[src/rtl/sh4a_decode_queue.sv]
// SH4A front-end decode stage: a DEPTH-entry instruction queue filled LANES instructions at a time,
// drained one decoded instruction per cycle into a registered valid/ready output stage.
module sh4a_decode_queue #(
    parameter int LANES = 2,
    parameter int DEPTH = 8
) (
    input  logic                 clk,
    input  logic                 reset,
    input  logic                 flush,
    input  logic                 fetch_valid,
    output logic                 fetch_ready,
    input  logic [16*LANES-1:0]  fetch_data,
    input  logic [31:0]          fetch_pc,
    output logic                 dec_valid,
    input  logic                 dec_ready,
    output logic [31:0]          dec_pc,
    output logic [15:0]          dec_insn,
    output logic                 insn_valid,
    output logic                 insn_privileged,
    output logic                 src1_valid,
    output logic                 src2_valid,
    output logic                 dest_valid,
    output logic                 imm_valid,
    output logic [5:0]           src1_reg,
    output logic [5:0]           src2_reg,
    output logic [5:0]           dest_reg,
    output logic [31:0]          imm,
    output logic [5:0]           op
);
    // Operation codes and non-GPR register ids (GPR n is {2'b0, n}).
    localparam logic [5:0] OP_ILLEGAL  = 6'd0;
    localparam logic [5:0] OP_ADD      = 6'd1;
    localparam logic [5:0] OP_SUBTRACT = 6'd2;
    localparam logic [5:0] OP_MULTIPLY = 6'd3;
    localparam logic [5:0] OP_AND      = 6'd4;
    localparam logic [5:0] OP_XOR      = 6'd5;
    localparam logic [5:0] OP_STORE8   = 6'd6;
    localparam logic [5:0] OP_STORE16  = 6'd7;
    localparam logic [5:0] OP_STORE32  = 6'd8;
    localparam logic [5:0] REG_MACL    = 6'h11;
    localparam logic [5:0] REG_FPUL    = 6'h12;
    localparam logic [5:0] REG_ZERO    = 6'h3F;

    localparam int PW = $clog2(DEPTH);
    localparam int CW = $clog2(DEPTH + 1);

    logic [15:0]   q_insn [DEPTH];
    logic [31:0]   q_pc   [DEPTH];
    logic [PW-1:0] head, tail;
    logic [CW-1:0] count, count_next;
    logic          push, pop;

    // Handshakes: a transfer happens on a clock edge where valid and ready are both high;
    // the output stage holds every dec_* field stable while dec_valid && !dec_ready.
    assign fetch_ready = !flush && ((CW'(DEPTH) - count) >= CW'(LANES));
    assign push        = fetch_valid && fetch_ready;
    assign pop         = (count != '0) && (!dec_valid || dec_ready);

    always_comb begin
        count_next = count;
        if (push) count_next = count_next + CW'(LANES);
        if (pop)  count_next = count_next - CW'(1);
    end

    logic [15:0] h;
    logic [5:0]  rm, rn;
    logic        d_iv, d_s1v, d_s2v, d_dv, d_immv;
    logic [5:0]  d_op, d_s1, d_s2, d_d;
    logic [31:0] d_imm;

    assign h  = q_insn[head];
    assign rm = {2'b00, h[7:4]};
    assign rn = {2'b00, h[11:8]};

    always_comb begin
        d_iv = 1'b1; d_op = OP_ILLEGAL;
        d_s1v = 1'b0; d_s1 = '0; d_s2v = 1'b0; d_s2 = '0;
        d_dv = 1'b0; d_d = '0; d_immv = 1'b0; d_imm = '0;
        casez (h)
            16'h0??7: begin d_op = OP_MULTIPLY; d_s1v = 1'b1; d_s1 = rm; d_s2v = 1'b1; d_s2 = rn; end
            16'h0009: begin
                d_op = OP_ADD; d_s1v = 1'b1; d_s1 = REG_ZERO; d_s2v = 1'b1; d_s2 = REG_ZERO;
                d_dv = 1'b1; d_d = REG_ZERO;
            end
            16'h0?1A, 16'h0?5A: begin
                d_op = OP_ADD; d_s1v = 1'b1; d_s1 = h[6] ? REG_FPUL : REG_MACL;
                d_s2v = 1'b1; d_s2 = REG_ZERO; d_dv = 1'b1; d_d = rn;
            end
            16'h4?5A: begin
                d_op = OP_ADD; d_s1v = 1'b1; d_s1 = rn; d_s2v = 1'b1; d_s2 = REG_ZERO;
                d_dv = 1'b1; d_d = REG_FPUL;
            end
            16'h2??0, 16'h2??1, 16'h2??2: begin
                d_op = (h[1:0] == 2'd0) ? OP_STORE8 : (h[1:0] == 2'd1) ? OP_STORE16 : OP_STORE32;
                d_s1v = 1'b1; d_s1 = rm; d_s2v = 1'b1; d_s2 = rn;
            end
            16'h2??9, 16'h2??A, 16'h3??8, 16'h3??C: begin
                d_op = (h[15:12] == 4'h3) ? ((h[2]) ? OP_ADD : OP_SUBTRACT)
                                          : ((h[0]) ? OP_AND : OP_XOR);
                d_s1v = 1'b1; d_s1 = rn; d_s2v = 1'b1; d_s2 = rm; d_dv = 1'b1; d_d = rn;
            end
            16'h4?10: begin
                d_op = OP_SUBTRACT; d_s1v = 1'b1; d_s1 = rn; d_immv = 1'b1; d_imm = 32'd1;
                d_dv = 1'b1; d_d = rn;
            end
            16'h6??B: begin
                d_op = OP_SUBTRACT; d_s1v = 1'b1; d_s1 = REG_ZERO; d_s2v = 1'b1; d_s2 = rm;
                d_dv = 1'b1; d_d = rn;
            end
            16'h7???, 16'hE???: begin
                d_op = OP_ADD; d_s1v = 1'b1; d_s1 = h[15] ? REG_ZERO : rn;
                d_immv = 1'b1; d_imm = {{24{h[7]}}, h[7:0]}; d_dv = 1'b1; d_d = rn;
            end
            default: d_iv = 1'b0;
        endcase
    end

    always_ff @(posedge clk) begin
        if (reset || flush) begin
            head <= '0; tail <= '0; count <= '0;
            dec_valid <= 1'b0; dec_pc <= '0; dec_insn <= '0;
            insn_valid <= 1'b0; insn_privileged <= 1'b0;
            src1_valid <= 1'b0; src2_valid <= 1'b0; dest_valid <= 1'b0; imm_valid <= 1'b0;
            src1_reg <= '0; src2_reg <= '0; dest_reg <= '0; imm <= '0; op <= OP_ILLEGAL;
        end else begin
            if (push) begin
                for (int i = 0; i < LANES; i++) begin
                    q_insn[tail + PW'(i)] <= fetch_data[16*i +: 16];
                    q_pc[tail + PW'(i)]   <= fetch_pc + 32'(2 * i);
                end
                tail <= tail + PW'(LANES);
            end
            if (pop) begin
                head <= head + PW'(1);
                dec_valid <= 1'b1; dec_pc <= q_pc[head]; dec_insn <= h;
                insn_valid <= d_iv; insn_privileged <= 1'b0;
                src1_valid <= d_s1v; src2_valid <= d_s2v; dest_valid <= d_dv; imm_valid <= d_immv;
                src1_reg <= d_s1; src2_reg <= d_s2; dest_reg <= d_d; imm <= d_imm; op <= d_op;
            end else if (dec_ready) begin
                dec_valid <= 1'b0;
            end
            count <= count_next;
        end
    end
endmodule
[config.mk]
export PLATFORM = ihp-sg13g2
export DESIGN_NAME = sh4a_decode_queue
export DESIGN_NICKNAME = d
export VERILOG_FILES = /design/src/rtl/sh4a_decode_queue.sv
export SDC_FILE = /design/constraint.sdc
export NUM_CORES = 1
export LEC_CHECK = 0
export BUFFER_PORTS_ARGS = -buffer_cell sg13g2_buf_2
export CAP_MARGIN = 20
export CORE_MARGIN = 24
export CORE_UTILIZATION = 59
export DETAILED_ROUTE_END_ITERATION = 8
export HOLD_SLACK_MARGIN = 0.05
export PLACE_DENSITY = 0.82
export SYNTH_ARGS = -nofsm -noshare
export SYNTH_HDL_FRONTEND = slang
export SYNTH_SLANG_ARGS = --single-unit
[constraint.sdc]
create_clock -name clk -period 2.7 [get_ports clk]
set_input_delay 0.675 -clock clk [delete_from_list [all_inputs] [get_ports clk]]
set_output_delay 0.675 -clock clk [all_outputs]
set_load 0.02 [all_outputs]
==> results of run 1 <==
-- metal layers --
metal	track usage (%)	wire [um]	up-vias	part of all wire [%]
Metal1	-	-	7596	-
Metal4	0	1234	6	1.6
Metal3	15.63	32080	221	43
Metal2	25.48	41510	6904	55
Metal5	0	18	-	0.024
-- kinds of logic after synthesis --
family	synth area share, %
other	0.03586
flip-flops	57.37
multiplexers	23.82
AND/OR/NAND/NOR	8.414
AO/OA/AOI/OAI	4.083
buffers and inverters	4.778
XOR/XNOR	1.506
-- Yosys cell counts, types with 14 or more instances --
library cell / n
mux4_1: 93
inv_1: 14
nand2_1: 103
o21ai_1: 80
a21oi_1: 84
xor2_1: 16
mux2_1: 336
nor3_1: 51
nor2_1: 170
buf_1: 134
xnor2_1: 26
buf_2: 56
dfrbpq_1: 474
nand3_1: 29
-- layout by cell type, fill, tap and decap left out, drive strengths merged --
cell and count:
a21o 3, xnor2 26, nand4 6, nand3b 5
and2 11, or4 1, nand2 103, buf 449
a21oi 84, tiehi 474, and4 7, nor4 6
and3 1, or2 10, o21ai 80, nor2 170
nand3 29, dfrbpq 474, a22oi 5, nand2b 8
tielo 3, mux4 93, mux2 336, nor2b 8
nor3 51, inv 14, a221oi 5, xor2 16
or3 2
-- per-stage QoR --
step	instances	area (um2)	power (mW)	utilization (%)	setup slack, ps
after global routing	2480	48880	24.23	72.69	123.9
after global placement	2398	45180	16.76	67.19	109.3
final	2480	48880	23.40	72.69	283.3
after CTS	2480	48880	23.44	72.69	318.0
after detailed placement	2398	45180	16.90	67.19	15.86
after floorplan	2242	43920	15.48	-	315.0
-- worst max-delay path, delay by kind of cell (launching register included) --
| family | cells | cell delay, ps |
|---|---|---|
| mux | 2 | 510 |
| buf+inv | 2 | 430 |
| flops | 1 | 380 |
| simple gates | 3 | 760 |
| compound gates | 2 | 190 |
-- power groups by stage --
stage / clock (mW) / combinational [mW] / sequential, mW
after floorplan: 0 / 3.66 / 11.8
after global placement: 0 / 4.99 / 11.8
after detailed placement: 0 / 5.07 / 11.8
after CTS: 6.54 / 5.13 / 11.8
after global routing: 6.79 / 5.58 / 11.9
final: 6.51 / 5.13 / 11.8
-- final cells by class --
class | count | area [um2] | area share [%]
Timing Repair Buffer | 367 | 3115 | 6.373
Multi-Input combinational cell | 1066 | 15310 | 31.32
Inverter | 14 | 76.20 | 0.1559
Sequential cell | 474 | 23220 | 47.51
Clock buffer | 82 | 3698 | 7.565
Tie cell | 477 | 3462 | 7.082
-- worst paths after layout --
| check | startpoint | endpoint | slack [ps] | cells past startpoint |
|---|---|---|---|---|
| max | register | dest_reg[3]$_SDFFE_PP0P_ | 280 | 9 |
| min | q_pc[7][25]$_DFFE_PP_ | q_pc[7][25]$_DFFE_PP_ | 280 | 2 |
| max reg2reg | register | dest_reg[3]$_SDFFE_PP0P_ | 280 | 9 |
| min reg2reg | q_pc[7][25]$_DFFE_PP_ | q_pc[7][25]$_DFFE_PP_ | 280 | 2 |
==> metrics, run 1 <==
max-fanout violation count 1; clock latency on the worst-skew pair 410 ps; area grow syn2layout 20.76%; Final setup violation count 0; post-DP HPWL 56360 um; Yosys warning total 1; antenna fix cells 0; cell with the largest stage delay on the worst path dfrbpq_1; num rows 68; Worst Path Arrival 2680 ps; Die Y 309.9 um; Sw Ratio 22.72%; final WL approximately 75000 um; internal power 18.08 mW; Max VDD drop 0.02019 V; Synth area leaders dfrbpq_1, mux2_1, mux4_1; Starting Density approximately three fifths; count of cell types in the netlist 34; layout cell share with drive strength beyond 1 11.69%; fillers 2671; synthesized area a little over 0.04 mm2; Setup Fix Bufs, Post-CTS 0; Most used DFF post-synth dfrbpq_1; CTS Root Cell buf_8; via count of the first global-routing pass 15754; first-pass GRT wire length 115600 um; Hold-fix buffers, CTS 0; Tot GR Track Use 10.04%; final hold vios 0; fin crit share 89.51%; DRC 0; WP data required about 3000 ps; DRT iter0 DRCs 721; CTS resizes 0; pwr dens 478.7 mW/mm2; Logic pwr share 21.9%; max-cap violations 0; Sink Count about 470; P_leak 1512 nW; sw power 5.317 mW; Final GP Congestion 0.5188; top flop regs q_pc (252), q_insn (128), dec_pc (32); die width roughly 310 um; DR WL/cell 30.18 um; fin crit period 2417 ps; Clk pin slew, worst setup/hold paths 20 ps; CP Max Fanout 8; tap cells 0; CP cell instances buf_4, buf_1, mux4_1, mux2_1, nor3_1, nand3_1, nor2_1, a21oi_1, o21ai_1; Reg power frac between 50% and 60%; grt ovf 0; H-tree level count 4; Max Clk Rate approximately 410 MHz; initial antenna violation count 0; Final nets ~2500; Slew Viols, Final 0; vias per cell 5.938; Slew Limit Headroom 80.28%; startpoint types register; Worst Clk Skew 11.10 ps; die area 0.09605 mm2; clock network fraction of total power 27.8%; max incr delay on CP 380 ps; RSZ-0062 raised after global routing false; Port Buf Inserts 177; area share of the largest cell type after synthesis 57.37%; synthesized area per cell 22.91 um2; Hold WC Path Type reg2reg; sequential cell area fraction in the yosys report 57.37%; post-synthesis register bit count 474; outcome finished, violations left; antenna-violating nets left 0; Slew @ Worst Pin 494.5 ps; final setup TNS 0 ps; DRT Pass-1 Iters 5; via count 14727; failing checks fanout limit; largest net degree at the start of global routing 17; leading area contributor after synthesis dfrbpq_1; Longest Clk Path Bufs 3; Critical Path Sink Type register; Gate Count Post-Synth around 1800; Core Area 0.06724 mm2; CP Class reg2reg; hold_ws 282.4 ps; io pins between 150 and 200; Inserted Clock Buffers 77; TritonCTS clock tree built; register name with the most flops q_pc; max FFs per register 252
Power figures use the tool's default switching activity.
==> run 2, diff against run 1 <==
CAP_MARGIN = default   (was 20)
SETUP_SLACK_MARGIN = 0.3   (was default)
==> run 2 against run 1 <==
Against the previous run: the flow still finishes with violations (fanout limit); combinational power about the same; sequential cell count unchanged; setup slack improved by 160 ps; largest cell class unchanged; non-clock buffer count rose by 2; highest routed layer unchanged; register-to-register slack improved by 160 ps; worst hold slack improved by 0.70 ps.
==> metrics, run 2 (synthesized netlist as in run 1, its figures left out) <==
clock latency on the worst-skew pair 410 ps; final WL 74790 um; Sw Ratio a little under a quarter; grt ovf 0; DRC 0; Slew Limit Headroom 80.82%; clock network fraction of total power 27.8%; Design Power 23.40 mW; Max VDD drop 0.02011 V; outcome finished, violations left; internal power 18.08 mW; pwr dens 478.4 mW/mm2; reg2reg start count[1]$_SDFF_PP0_; Slew @ Worst Pin 480.9 ps; CP Class in2reg; Port Buf Inserts 177; max-fanout violation count 1; largest net degree at the start of global routing 17; Logic pwr share 21.9%; Starting Density roughly three fifths; sw power 5.312 mW; area of the multi-input gates about 0.015 mm2; dpl cells 2398; Reg power frac ~50%; Critical Path Sink Type register; fin crit share between 80% and 90%; Setup WS pre-CTS 15.86 ps; RSZ-0062 raised after global routing false; final setup TNS 0 ps; DR WL/cell between 30 and 40 um; P_leak about 1500 nW; most common cell after layout, fill and taps aside tiehi; hold path depth 2; tap cells 0; startpoint types primary input; Critical R2R Capture q_pc[7][24]$_DFFE_PP_; WP data required 2980 ps; via count 14723; Clk pin slew, worst setup/hold paths 20 ps; first-pass GRT wire length 115600 um; Metal4 wire len roughly 1500 um; area grow syn2layout 20.81%; CP dominant cell by count and4_1; hold path start q_pc[7][25]$_DFFE_PP_; Sink Count approximately 470; Max Clk Rate between 400 and 500 MHz; Worst Path Arrival roughly 2500 ps; via count of the first global-routing pass about 16000; H-tree level count 4; most frequent cells in the layout tiehi, dfrbpq_1, mux2_1, buf_2, nor2_1; CTS Root Cell buf_8; antenna-violating nets left 0; TritonCTS clock tree built; max-cap violations 0; Final setup violation count 0; sequential standard cell area 0.02322 mm2; cell with the largest stage delay on the worst path and4_1; Tot GR Track Use 10.04%; register name with the most flops q_pc; io pins 181; max incr delay on CP roughly 300 ps; Core Area 0.06724 mm2; num rows 68; die area 0.09605 mm2; layout cell share with drive strength beyond 1 11.80%; R2R cell count 8; initial antenna violation count 0; final hold vios 0; Die Y between 300 and 400 um; Hold WC Path Type reg2reg; DRT Pass-1 Iters 4; DRT iter0 DRCs 728; Slew Viols, Final 0; antenna fix cells 0; reg-to-reg slack, setup 450 ps; vias per cell between 5 and 6; max FFs per register between 200 and 300; Longest Clk Path Bufs 3; Final nets 2548; hold_ws 283.1 ps; worst setup margin roughly 450 ps; fillers 2670; Inserted Clock Buffers 77; WL Metal2 between 40000 and 50000 um; failing checks fanout limit; CP Max Fanout 7; WL Metal3 31930 um; hold path endpoint q_pc[7][25]$_DFFE_PP_; Final GP Congestion around 0.52; fin crit period 2254 ps; Worst Clk Skew 11.28 ps; CP cell instances buf_2, and4_1, and4_1, nand4_1, nor4_2, and4_1, nand4_1, xnor2_1, mux2_1; post-DP HPWL about 56000 um; top flop regs q_pc (252), q_insn (128), dec_pc (32); die width 309.9 um; post-route insts no fill 2482
-- run 2: final cells by class --
class	count	share of cell area (%)
multi-input cells	1066	31.31
clock buffers	82	7.562
tie cells	477	7.080
flip-flops and latches	474	47.49
repair buffers	369	6.404
inverters	14	0.1558
-- run 2: power groups by stage --
stage,combinational (mW),sequential [mW],clock [mW]
6_report,5.12,11.8,6.51
5_1_grt,5.58,11.9,6.79
4_1_cts,5.13,11.8,6.54
3_5_place_dp,5.07,11.8,0
3_3_place_gp,4.99,11.8,0
2_1_floorplan,3.66,11.8,0
-- run 2: worst max path at each step --
stage | start | end | slack, ps | cells past startpoint
after global routing | count[1]$_SDFF_PP0_ | q_pc[6][24]$_DFFE_PP_ | 310 | 8
final | fetch_pc[3] | q_pc[3][31]$_DFFE_PP_ | 450 | 9
after detailed placement | fetch_pc[3] | q_pc[3][31]$_DFFE_PP_ | 20 | 9
after floorplan | fetch_pc[4] | q_pc[1][31]$_DFFE_PP_ | 310 | 13
after global placement | fetch_pc[3] | q_pc[7][31]$_DFFE_PP_ | 110 | 9
after CTS | register | dest_reg[3]$_SDFFE_PP0P_ | 320 | 9
-- run 2: critical path, delay by kind of cell --
| kind | cells | cell delay [ps] |
|---|---|---|
| AND/OR/NAND/NOR | 6 | 1430 |
| XOR/XNOR | 1 | 190 |
| multiplexers | 1 | 140 |
| buffers and inverters | 1 | 100 |
-- run 2: routing by layer --
metal   up-vias  part of all wire, %  track usage (%)
Metal1     7597                    -                -
Metal2     6866                   55            25.48
Metal5        -                0.049                0
Metal4        2                  2.0                0
Metal3      258                   43            15.63
-- run 2: through the flow --
stage	area (um2)	utilization, %
6_report	48900	72.72
5_1_grt	48900	72.72
2_1_floorplan	43920	-
3_3_place_gp	45180	67.19
3_5_place_dp	45180	67.19
4_1_cts	48880	72.69
-- run 2: timing repair --
action                                  CTS  global route
resized for setup                         0             3
setup buffers                             0             2
hold buffers                              0             0
endpoints found under the setup margin    0            20
==> run 3, diff against run 2 <==
clock period = 2.08 ns   (was 2.7 ns; I/O delays follow)
==> run 3 against run 2 <==
Against the previous run: the run still ends with fanout limit unresolved; design area increased by 3.3%; wire length is 4.6% higher; worst hold slack lost 1.7 ps; power up 33%; clock power rose by 30%; via count rose by 3.2%; sequential power up 29%; combinational power increased by 44%; register-to-register slack got worse by 210 ps; highest routed layer is now Metal4.
==> metrics, run 3 (synthesized netlist as in run 1, its figures left out) <==
H-tree level count 4; TritonCTS clock tree built; RSZ-0062 raised after global routing true; first-pass GRT wire length 118100 um; Setup WS pre-CTS -269.3 ps; Core Area 0.06724 mm2; Final GP Congestion 0.5491; post-DP HPWL 57410 um; max FFs per register 252; via count between 15000 and 20000; top flop regs q_pc (252), q_insn (128), dec_pc (32); worst setup margin 219.4 ps; Die Y 309.9 um; max-cap violations 0; io pins 181; register name with the most flops q_pc; Final setup violation count 0; grt ovf 0; Inserted Clock Buffers 77; layout cell share with drive strength beyond 1 16.84%; Final nets 2643; largest net degree at the start of global routing 17; num rows 68; Clk pin slew, worst setup/hold paths roughly 30 ps; CP Class in2reg; P_leak 1454 nW; pwr dens 615.4 mW/mm2; antenna-violating nets left 0; hold_ws 281.4 ps; Worst Path Arrival between 2000 and 2500 ps; Slew Viols, Final 0; most common cell after layout, fill and taps aside tiehi; clock latency on the worst-skew pair 400 ps; Hold WC Path Type reg2reg; Starting Density 60.20%; most frequent cells in the layout tiehi, dfrbpq_1, mux2_1, buf_2, buf_1; Longest Clk Path Bufs 3; initial antenna violation count 0; fin crit period 1861 ps; Hold-fix buffers, CTS 0; Max Clk Rate around 540 MHz; via count of the first global-routing pass 16059; die area 0.09605 mm2; Max VDD drop roughly 0.013 V; fin crit share 89.45%; WP data required about 2400 ps; CTS Root Cell buf_8; DRT iter0 DRCs approximately 800; CP Max Fanout 4; Critical Path Sink Type register; antenna fix cells 0; max-fanout violation count 1; Slew Limit Headroom 85.11%; final WL 78270 um; startpoint types primary input; DRT Pass-1 Iters 5; DRC 0; Worst Clk Skew 7.589 ps; die width 309.9 um; vias per cell 5.893; tap cells 0; Tot GR Track Use 10.29%; Slew @ Worst Pin 373.4 ps; Sink Count 474; outcome finished, violations left; DR WL/cell 30.37 um; failing checks fanout limit; area grow syn2layout 24.77%; Design Power 31.08 mW; final hold vios 0; Port Buf Inserts roughly 180
run 3: cell count changes in the layout (fill, tap and decap cells not counted), sizes merged:
cell  change
buf      +95
run 3: worst max-delay path, cell delays in order:
cell and delay [ps]:
buf_16 50, and4_1 190, and4_2 220, nand4_1 210
buf_4 140, nor4_2 110, and4_1 210, nand4_1 140
xnor2_1 200, mux2_1 150
run 3: final timing paths:
check | startpoint | endpoint | slack, ps | cells past startpoint
min | q_pc[2][7]$_DFFE_PP_ | q_pc[2][7]$_DFFE_PP_ | 280 | 2
max | fetch_pc[4] | q_pc[7][31]$_DFFE_PP_ | 220 | 10
max reg2reg | register | dest_reg[2]$_SDFFE_PP0P_ | 240 | 11
min reg2reg | q_pc[2][7]$_DFFE_PP_ | q_pc[2][7]$_DFFE_PP_ | 280 | 2
run 3: cell type report:
type	instances	area, um2
flip-flops and latches	474	23230
fillers	2527	16740
multi-input cells	1066	15530
repair buffers	464	4503
clock buffers	82	3698
tie cells	477	3462
inverters	14	79.83
run 3: metal layers:
metal / vias to the layer above / routed length [um] / GRT usage (%)
Metal5: - / 0 / 0
Metal2: 7084 / 42710 / 26.03
Metal1: 7801 / - / -
Metal4: 0 / 2115 / 0.2838
Metal3: 302 / 33440 / 15.87
run 3: power by group:
group	internal [mW]	switching, mW
registers	14.6	0.619
clock network	5.69	2.78
logic	3.55	3.83
run 3: timing repair:
action / 4_1_cts / 5_1_grt
resized for setup: 58 / 67
pin swaps: 16 / 42
setup endpoints to repair: 131 / 261
setup buffers: 14 / 23
run 3: per-stage QoR:
step           std cells  util [%]  TNS (ps)  cell area [um2]
3_5_place_dp        2458     68.20     -5996            45860
5_1_grt             2577     75.11         0            50510
6_report            2577     75.11         0            50510
4_1_cts             2554     74.36         0            50000
3_3_place_gp        2458     68.20     -3344            45860
2_1_floorplan       2242         -    -643.6            43970
